===== src/rtl/seg7_pkg.sv =====
// Shared constants and helpers for the multiplexed 7-segment display driver.
package seg7_pkg;

  localparam int SEG_W = 8;
  localparam logic [SEG_W-1:0] SEG_BLANK = 8'h00;

  // Anode on-time in clock cycles for a brightness level. The product is
  // formed at 64 bits so large prescalers cannot overflow before the shift.
  function automatic logic [31:0] calc_on_time(input logic [31:0] bright,
                                               input int unsigned prescale,
                                               input int unsigned pwm_bits);
    logic [63:0] prod;
    prod = (64'(bright) + 64'd1) * 64'(prescale);
    return 32'(prod >> pwm_bits);
  endfunction

endpackage


===== src/rtl/seg7_scan_timer.sv =====
// Slot timer: cycle counter within a digit slot, digit index, per-slot
// brightness sample and end-of-frame strobe.
module seg7_scan_timer
  import seg7_pkg::*;
#(
  parameter int N_DIG    = 4,
  parameter int PRESCALE = 1000,
  parameter int PWM_BITS = 3,
  localparam int IDX_W   = (N_DIG > 1) ? $clog2(N_DIG) : 1
) (
  input  logic                clk,
  input  logic                rst,
  input  logic [PWM_BITS-1:0] brightness_i,
  output logic [IDX_W-1:0]    idx_o,
  output logic                cnt_lt_on_o,
  output logic                at_boundary_o
);

  localparam int CNT_W = $clog2(PRESCALE);
  localparam int OT_W  = CNT_W + 1;
  localparam logic [CNT_W-1:0] CNT_MAX = CNT_W'(PRESCALE - 1);
  localparam logic [IDX_W-1:0] IDX_MAX = IDX_W'(N_DIG - 1);

  logic [CNT_W-1:0] cnt_q, cnt_d;
  logic [IDX_W-1:0] idx_q, idx_d;
  logic [OT_W-1:0]  on_time_q, on_time_d;

  // Next-state: advance the slot counter, step the digit on wrap, and latch
  // the on-time at the start of each slot so it is stable for the slot.
  always_comb begin
    cnt_d     = cnt_q + 1'b1;
    idx_d     = idx_q;
    on_time_d = on_time_q;
    if (cnt_q == CNT_MAX) begin
      cnt_d = '0;
      idx_d = (idx_q == IDX_MAX) ? '0 : idx_q + 1'b1;
    end
    if (cnt_q == '0) begin
      on_time_d = OT_W'(calc_on_time(32'(brightness_i), PRESCALE, PWM_BITS));
    end
  end

  // Timer state registers with synchronous reset.
  always_ff @(posedge clk) begin
    if (rst) begin
      cnt_q     <= '0;
      idx_q     <= '0;
      on_time_q <= '0;
    end else begin
      cnt_q     <= cnt_d;
      idx_q     <= idx_d;
      on_time_q <= on_time_d;
    end
  end

  // On-time is always at least one cycle, so the first cycle of a slot is lit
  // using the live brightness while the latched copy covers the rest.
  assign cnt_lt_on_o   = (cnt_q == '0) || ({1'b0, cnt_q} < on_time_q);
  assign at_boundary_o = (cnt_q == CNT_MAX) && (idx_q == IDX_MAX);
  assign idx_o         = idx_q;

endmodule


===== src/rtl/seg7_scan_mux.sv =====
// Time-multiplexed 7-segment driver: double-buffered word intake with a
// valid/ready handshake, frame-aligned display swap, one-hot anode scan with
// per-digit enable and PWM brightness.
module seg7_scan_mux
  import seg7_pkg::*;
#(
  parameter int N_DIG    = 4,
  parameter int PRESCALE = 1000,
  parameter int PWM_BITS = 3
) (
  input  logic                   clk,
  input  logic                   rst,
  input  logic [SEG_W*N_DIG-1:0] seg_in,
  input  logic                   seg_valid,
  output logic                   seg_ready,
  input  logic [N_DIG-1:0]       dig_en,
  input  logic [PWM_BITS-1:0]    brightness,
  output logic [SEG_W-1:0]       seg_out,
  output logic [N_DIG-1:0]       an_out,
  output logic                   frame_done
);

  localparam int IDX_W = (N_DIG > 1) ? $clog2(N_DIG) : 1;

  logic [IDX_W-1:0] idx;
  logic             cnt_lt_on;
  logic             at_boundary;
  logic             accept;

  logic [SEG_W*N_DIG-1:0] shadow_q, shadow_d;
  logic [SEG_W*N_DIG-1:0] disp_q, disp_d;
  logic                   pending_q, pending_d;
  logic [SEG_W-1:0]       seg_q, seg_d;
  logic [N_DIG-1:0]       an_q, an_d;
  logic                   frame_q, frame_d;

  seg7_scan_timer #(
    .N_DIG    (N_DIG),
    .PRESCALE (PRESCALE),
    .PWM_BITS (PWM_BITS)
  ) u_timer (
    .clk           (clk),
    .rst           (rst),
    .brightness_i  (brightness),
    .idx_o         (idx),
    .cnt_lt_on_o   (cnt_lt_on),
    .at_boundary_o (at_boundary)
  );

  assign seg_ready = !rst && !pending_q;
  assign accept    = seg_valid && seg_ready;

  // Buffer control: swap the pending word in at the frame boundary; a new
  // word can only land when nothing is pending, so it never skips a frame.
  always_comb begin
    shadow_d  = shadow_q;
    disp_d    = disp_q;
    pending_d = pending_q;
    if (at_boundary && pending_q) begin
      disp_d    = shadow_q;
      pending_d = 1'b0;
    end
    if (accept) begin
      shadow_d  = seg_in;
      pending_d = 1'b1;
    end
  end

  // Output decode: light the current digit only inside its on-time window and
  // only if enabled; the segment bus is blanked whenever no anode is driven.
  always_comb begin
    an_d    = '0;
    seg_d   = SEG_BLANK;
    frame_d = at_boundary;
    for (int k = 0; k < N_DIG; k++) begin
      if ((IDX_W'(k) == idx) && cnt_lt_on && dig_en[k]) begin
        an_d[k] = 1'b1;
        seg_d   = disp_q[SEG_W*k +: SEG_W];
      end
    end
  end

  // Buffer and output registers with synchronous reset.
  always_ff @(posedge clk) begin
    if (rst) begin
      shadow_q  <= '0;
      disp_q    <= '0;
      pending_q <= 1'b0;
      seg_q     <= SEG_BLANK;
      an_q      <= '0;
      frame_q   <= 1'b0;
    end else begin
      shadow_q  <= shadow_d;
      disp_q    <= disp_d;
      pending_q <= pending_d;
      seg_q     <= seg_d;
      an_q      <= an_d;
      frame_q   <= frame_d;
    end
  end

  assign seg_out    = seg_q;
  assign an_out     = an_q;
  assign frame_done = frame_q;

endmodule

===== config.mk =====
export PLATFORM = ihp-sg13g2
export DESIGN_NAME = seg7_scan_mux
export DESIGN_NICKNAME = d
export VERILOG_FILES = /design/src/rtl/seg7_pkg.sv /design/src/rtl/seg7_scan_timer.sv /design/src/rtl/seg7_scan_mux.sv
export SDC_FILE = /design/constraint.sdc
export NUM_CORES = 1
export LEC_CHECK = 0
export BUFFER_PORTS_ARGS = -buffer_cell sg13g2_buf_1
export CORE_ASPECT_RATIO = 1.4
export CORE_MARGIN = 20
export CORE_UTILIZATION = 52
export DETAILED_ROUTE_END_ITERATION = 8
export PLACE_DENSITY_LB_ADDON = 0.12
export SLEW_MARGIN = 5
export SYNTH_ARGS = -nofsm -noshare
export SYNTH_HDL_FRONTEND = slang
export SYNTH_HIERARCHICAL = 1
export SYNTH_SLANG_ARGS = --single-unit

===== constraint.sdc =====
create_clock -name clk -period 1.44 [get_ports clk]
set_clock_uncertainty 0.15 [all_clocks]
set_input_delay 0.072 -clock clk [delete_from_list [all_inputs] [get_ports clk]]
set_output_delay 0.072 -clock clk [all_outputs]
set_load 0.005 [all_outputs]

==> results of run 1 <==
-- cell families after synthesis --
logic type      synth area share, %
xor+xnor                       2.08
other cells                   0.173
flops                          57.9
compound gates                 12.4
simple gates                   21.6
buf+inv                        5.87
-- report_power, final --
group / total, mW / internal [mW] / switching, mW
logic: 0.380 / 0.190 / 0.189
clock network: 2.49 / 1.69 / 0.801
registers: 3.89 / 3.84 / 0.0464
-- worst max path at each step --
stage                  to  cells past startpoint  slack [ns]              from
2_1_floorplan  seg_out[0]                      9       -0.03  u_timer/cnt_q[9]
3_3_place_gp   seg_out[7]                     10       -0.18  u_timer/cnt_q[6]
3_5_place_dp   seg_out[7]                     10       -0.21  u_timer/cnt_q[6]
4_1_cts        seg_out[1]                     10       -0.18  u_timer/cnt_q[2]
5_1_grt        seg_out[7]                     11       -0.22  u_timer/cnt_q[5]
6_report       seg_out[7]                     11       -0.13  u_timer/cnt_q[2]
-- Yosys cell counts, drive strengths merged --
library cell / instances
and4: 1
o21ai: 41
buf: 27
a21oi: 49
nand2b: 39
dfrbpq: 99
tiehi: 2
nand3b: 1
nor4: 5
a221oi: 2
xor2: 2
nor2b: 4
nand3: 2
inv: 9
nand2: 112
or2: 2
xnor2: 10
nor2: 27
nor3: 6
and2: 2
and3: 3
nand4: 2
a22oi: 18
-- final cells by class --
type	instances	area share [%]
flip-flops and latches	99	40.1
multi-input cells	328	27.8
repair buffers	196	19.0
clock buffers	17	6.18
tie cells	99	5.93
clock inverters	13	0.584
inverters	9	0.404
-- state kept, by name, summed over array words and instances (netlist names) --
| name | cells |
|---|---|
| u_timer/cnt_q | 10 |
| pending_q | 1 |
| an_out | 4 |
| shadow_q | 32 |
| seg_out | 8 |
| u_timer/on_time_q | 9 |
| u_timer/idx_o | 2 |
| disp_q | 32 |
| frame_done | 1 |
-- per-stage QoR --
step / setup slack [ns] / area (um2) / util [%] / instances / power (mW)
floorplan: -0.0256 / 9090 / - / 562 / 4.12
global placement: -0.185 / 9810 / 62.2 / 677 / 4.19
detailed placement: -0.210 / 9810 / 62.2 / 677 / 4.20
CTS: -0.179 / 12000 / 76.3 / 757 / 6.78
global route: -0.223 / 12100 / 76.8 / 761 / 6.95
finish: -0.133 / 12100 / 76.8 / 761 / 6.76
-- worst reg2reg max path, delay by kind of cell (launching register included) --
| family | cells | stage delay [ns] |
|---|---|---|
| simple gates | 4 | 0.52 |
| buf+inv | 3 | 0.30 |
| compound gates | 4 | 0.29 |
| flops | 1 | 0.19 |
-- routing by layer --
metal | GRT usage, % | routed length (um) | share of wire, % | vias up
Metal1 | - | - | - | 2119
Metal2 | 24.1 | 9410 | 57 | 1748
Metal3 | 10.5 | 5950 | 36 | 138
Metal4 | 0.165 | 988 | 6.0 | 2
Metal5 | 0 | 18 | 0.11 | -
-- repair_timing --
| item | CTS | global route |
|---|---|---|
| hold buffers | 41 | 0 |
| cloned | 0 | 0 |
| hold endpoints to repair | 45 | 0 |
| pin swaps | 42 | 19 |
| resized for setup | 107 | 6 |
| setup endpoints to repair | 38 | 52 |
| setup buffers | 9 | 9 |
==> impl_metrics.json, run 1 <==
{
  "status": "complete, but fails checks",
  "violations": "fanout limit, setup timing",
  "hp-class": "in -> reg",
  "maxCapViolations": 0,
  "grt.overflow.total": 0,
  "antenna_cells": 0,
  "clk_latency_ns": 0.30,
  "regArea_um2": 4860,
  "cp_cell_sequence": "buf_1 > nor4_2 > and4_1 > o21ai_1 > o21ai_1 > buf_2 > nand2_2 > nor3_2 > buf_8 > a22oi_1 > a21oi_2",
  "final_cell_mix": "buf_1 (124), tiehi (99), dfrbpq_1 (94)",
  "cp_max_fo": 8,
  "synth_top_area_share_pct": 57.9,
  "fmax_mhz": 636,
  "clockRootBuffer": "buf_8",
  "tns_ns": -1.80,
  "rsz0062_at_grt": "true",
  "ant_nets": 0,
  "cts_buffers": 17,
  "finalHoldViolCount": 0,
  "first_iter_violations": 307,
  "max-slew-margin-rel_pct": 91.0,
  "multi_input_area_um2": 3370,
  "worstHoldStart": "rst",
  "cp.buffers_inverters": 3,
  "start_kind": "flop",
  "cp_top_family": "simple AND/OR/NAND/NOR gates",
  "setup_viol": 39,
  "netlist_area_um2": 8380,
  "critical-path-max-stage-delay_ns": 0.19,
  "peakVddDrop_uv": 6660,
  "crit_type": "reg -> reg",
  "firstDrtPassIters": 4,
  "holdPathStages": 4,
  "fin_crit_ns": 1.57,
  "die_h_um": 190,
  "post_drt_wl_per_cell_um": 21.5,
  "tritoncts": "done",
  "layout_commonest_cell": "buf_1",
  "grt_first_pass_wirelength_mm": 25.9,
  "gp_congestion": 0.501,
  "crit_slowest_cell": "dfrbpq_2",
  "syn_avg_cell_area_um2": 18.0,
  "hold_end": "seg_out[4]",
  "synth-seq-cells": 99,
  "syn_to_final_growth_pct": 44.6,
  "drv_fanout": 1,
  "htreeDepth": 4,
  "fin_nets": 792,
  "vias": 4007,
  "r2r_end": "seg_out[7]",
  "worstSetupEndpointType": "flop",
  "layout_setup_ws_ns": -0.133,
  "timing.hold.ws_ns": 0.0799,
  "grt_start_max_net_pins": 17,
  "synth_cell_types": 31,
  "tightest_slew_ns": 0.226,
  "ys_seq_area_share_pct": 57.9,
  "antenna_found_initial": 0,
  "reg2reg_depth": 11,
  "core_um2": 15800,
  "grtUsageTotal_pct": 8.27,
  "num_rows": 39,
  "initial_core_util_pct": 53.1,
  "port-buffer-count": 55,
  "post-synth-top-area-cell": "dfrbpq_1",
  "ys_top_cells_by_area": "dfrbpq_1 (58%), nand2_1 (7.1%), a21oi_1 (5.3%), o21ai_1 (4.4%), nand2b_1 (4.2%)",
  "period_share_pct": 109,
  "hpwlAfterDp_mm": 11.8,
  "drv_slew": 0,
  "drc": 0,
  "cpMostUsedCell": "o21ai_1",
  "n_tap_cell": 0,
  "rrSetupSlack_ns": -0.13,
  "powerDensity_nw_per_um2": 557,
  "viasPerCell": 5.27,
  "synth_cells": 465,
  "r2r-start": "u_timer/cnt_q[2]",
  "yosysWarnings": 4,
  "die_w_um": 147,
  "num-fill-cells": 614,
  "path_clk_slew_ns": 0.03,
  "p_leak_nw": 333,
  "routed_wl_mm": 16.4,
  "cp.required_ns": 1.46,
  "arrival_ns": 1.59,
  "layout-drive-gt1-share_pct": 23.0,
  "cts_num_sinks": 99,
  "grt_pass1_vias": 4016,
  "cts_max_path_buffers": 2,
  "io_pins": 56,
  "fp.dieArea_um2": 28000
}
(Power assumes the default switching activity.)
==> run 2, diff against run 1 <==
Settings changed: CELL_PAD_IN_SITES_DETAIL_PLACEMENT from default to 0, CELL_PAD_IN_SITES_GLOBAL_PLACEMENT from default to 2, CORE_MARGIN 20 to default, CORE_UTILIZATION 52 to 36.
==> impl_metrics.json, run 2 (same netlist as run 1, synthesis figures left out) <==
{
  "finalHoldViolCount": 0,
  "num_rows": 47,
  "fin_crit_ns": 1.62,
  "drv_slew": 0,
  "cts_max_path_buffers": 2,
  "die_w_um": 164,
  "antenna_cells": 0,
  "post_drt_wl_per_cell_um": 21.6,
  "p_leak_nw": 742,
  "grt.overflow.total": 0,
  "syn_to_final_growth_pct": 46.4,
  "routed_wl_mm": 16.6,
  "n_tap_cell": 0,
  "post-route-util_pct": 53.7,
  "worstHoldStart": "disp_q[25]",
  "setup_viol": 41,
  "crit_type": "reg -> reg",
  "maxCapViolations": 0,
  "layout_setup_ws_ns": -0.176,
  "cp_max_fo": 8,
  "hpwlAfterDp_mm": 12.4,
  "arrival_ns": 1.64,
  "drv_fanout": 1,
  "path_clk_slew_ns": 0.03,
  "fin_cells": 769,
  "htreeDepth": 4,
  "cts_num_sinks": 99,
  "status": "complete, but fails checks",
  "regArea_um2": 4860,
  "tritoncts": "done",
  "clockRootBuffer": "buf_8",
  "vias": 3879,
  "first_iter_violations": 122,
  "hp-class": "reg -> reg",
  "fmax_mhz": 619,
  "clk_latency_ns": 0.30,
  "io_pins": 56,
  "viasPerCell": 5.04,
  "worstSetupEndpointType": "flop",
  "antenna_found_initial": 0,
  "violations": "fanout limit, setup timing",
  "multi_input_area_um2": 3430,
  "cp.required_ns": 1.47,
  "tightest_slew_ns": 0.268,
  "ant_nets": 0,
  "powerDensity_nw_per_um2": 554,
  "grt_pass1_vias": 4127,
  "initial_core_util_pct": 36.7,
  "crit_start": "u_timer/cnt_q[2]",
  "period_share_pct": 112,
  "num-fill-cells": 1294,
  "grt_start_max_net_pins": 17,
  "r2r-start": "u_timer/cnt_q[2]",
  "firstDrtPassIters": 4,
  "fp.dieArea_um2": 35300,
  "cts_buffers": 17,
  "start_kind": "flop",
  "rsz0062_at_grt": "true",
  "layout_commonest_cell": "buf_1",
  "max-slew-margin-rel_pct": 89.3,
  "port-buffer-count": 55,
  "fin_nets": 800,
  "gp_congestion": 0.496,
  "drc": 0,
  "grt_first_pass_wirelength_mm": 26.2,
  "peakVddDrop_uv": 8910,
  "grtUsageTotal_pct": 6.70,
  "layout-drive-gt1-share_pct": 25.2,
  "die_h_um": 216,
  "largestRegisters": "disp_q x32, shadow_q x32, u_timer/cnt_q x10",
  "final_cell_mix": "buf_1 (127), tiehi (99), dfrbpq_1 (92)",
  "dp.cells": 680,
  "total_power_mw": 6.80,
  "core_um2": 22900
}
## run 2: layout make-up
| class | count | area share, % |
|---|---|---|
| clock inverter | 13 | 0.576 |
| sequential | 99 | 39.6 |
| clock buffer | 17 | 6.10 |
| multi-input combinational | 328 | 27.9 |
| timing repair buffer | 204 | 19.5 |
| inverter | 9 | 0.399 |
| tie | 99 | 5.85 |
## run 2: critical path: stages, from the launching register on
cell and delay [ns]:
dfrbpq_2 0.19, buf_1 0.07, nor4_2 0.15, and4_1 0.19, o21ai_1 0.07, o21ai_1 0.05
buf_2 0.12, nand3b_1 0.14, nor2_2 0.09, buf_8 0.10, a22oi_1 0.09, a21oi_2 0.08
## run 2: path summary, 6_finish.rpt
check / endpoint / slack (ns) / cells after the start
worst max-delay path: seg_out[7] / -0.18 / 11
worst min-delay path: disp_q[25] / 0.14 / 2
worst max register to register: seg_out[7] / -0.18 / 11
worst min register to register: disp_q[25] / 0.14 / 2
## run 2: metrics by stage
step	hold slack (ns)	instance area [um2]	setup TNS [ns]	setup slack [ns]
3_3_place_gp	0.0794	9880	-1.63	-0.197
2_1_floorplan	-0.0253	9090	-0.203	-0.0256
6_report	0.144	12300	-2.51	-0.176
3_5_place_dp	0.0832	9880	-2.33	-0.214
4_1_cts	0.133	12100	-2.18	-0.185
5_1_grt	0.128	12300	-6.65	-0.340
## run 2: what timing repair did
item / in CTS / in global routing
hold buffers: 42 / 0
gates resized for setup: 102 / 29
setup buffers: 12 / 6
setup endpoints to repair: 39 / 45
gates cloned: 0 / 0
pin swaps: 51 / 23
endpoints found under the hold margin: 47 / 0
## run 2: report_power, final
part	internal [mW]	total, mW	switching (mW)
clock	1.69	2.53	0.839
sequential	3.84	3.89	0.0481
combinational	0.190	0.379	0.190
## run 2: layer usage
metal | track usage [%] | vias up | part of all wire (%) | wire length [um]
Metal5 | 0 | - | 0 | 0
Metal4 | 0 | 0 | 1.3 | 209
Metal1 | - | 2138 | - | -
Metal3 | 9.52 | 40 | 39 | 6400
Metal2 | 18.2 | 1701 | 60 | 9980
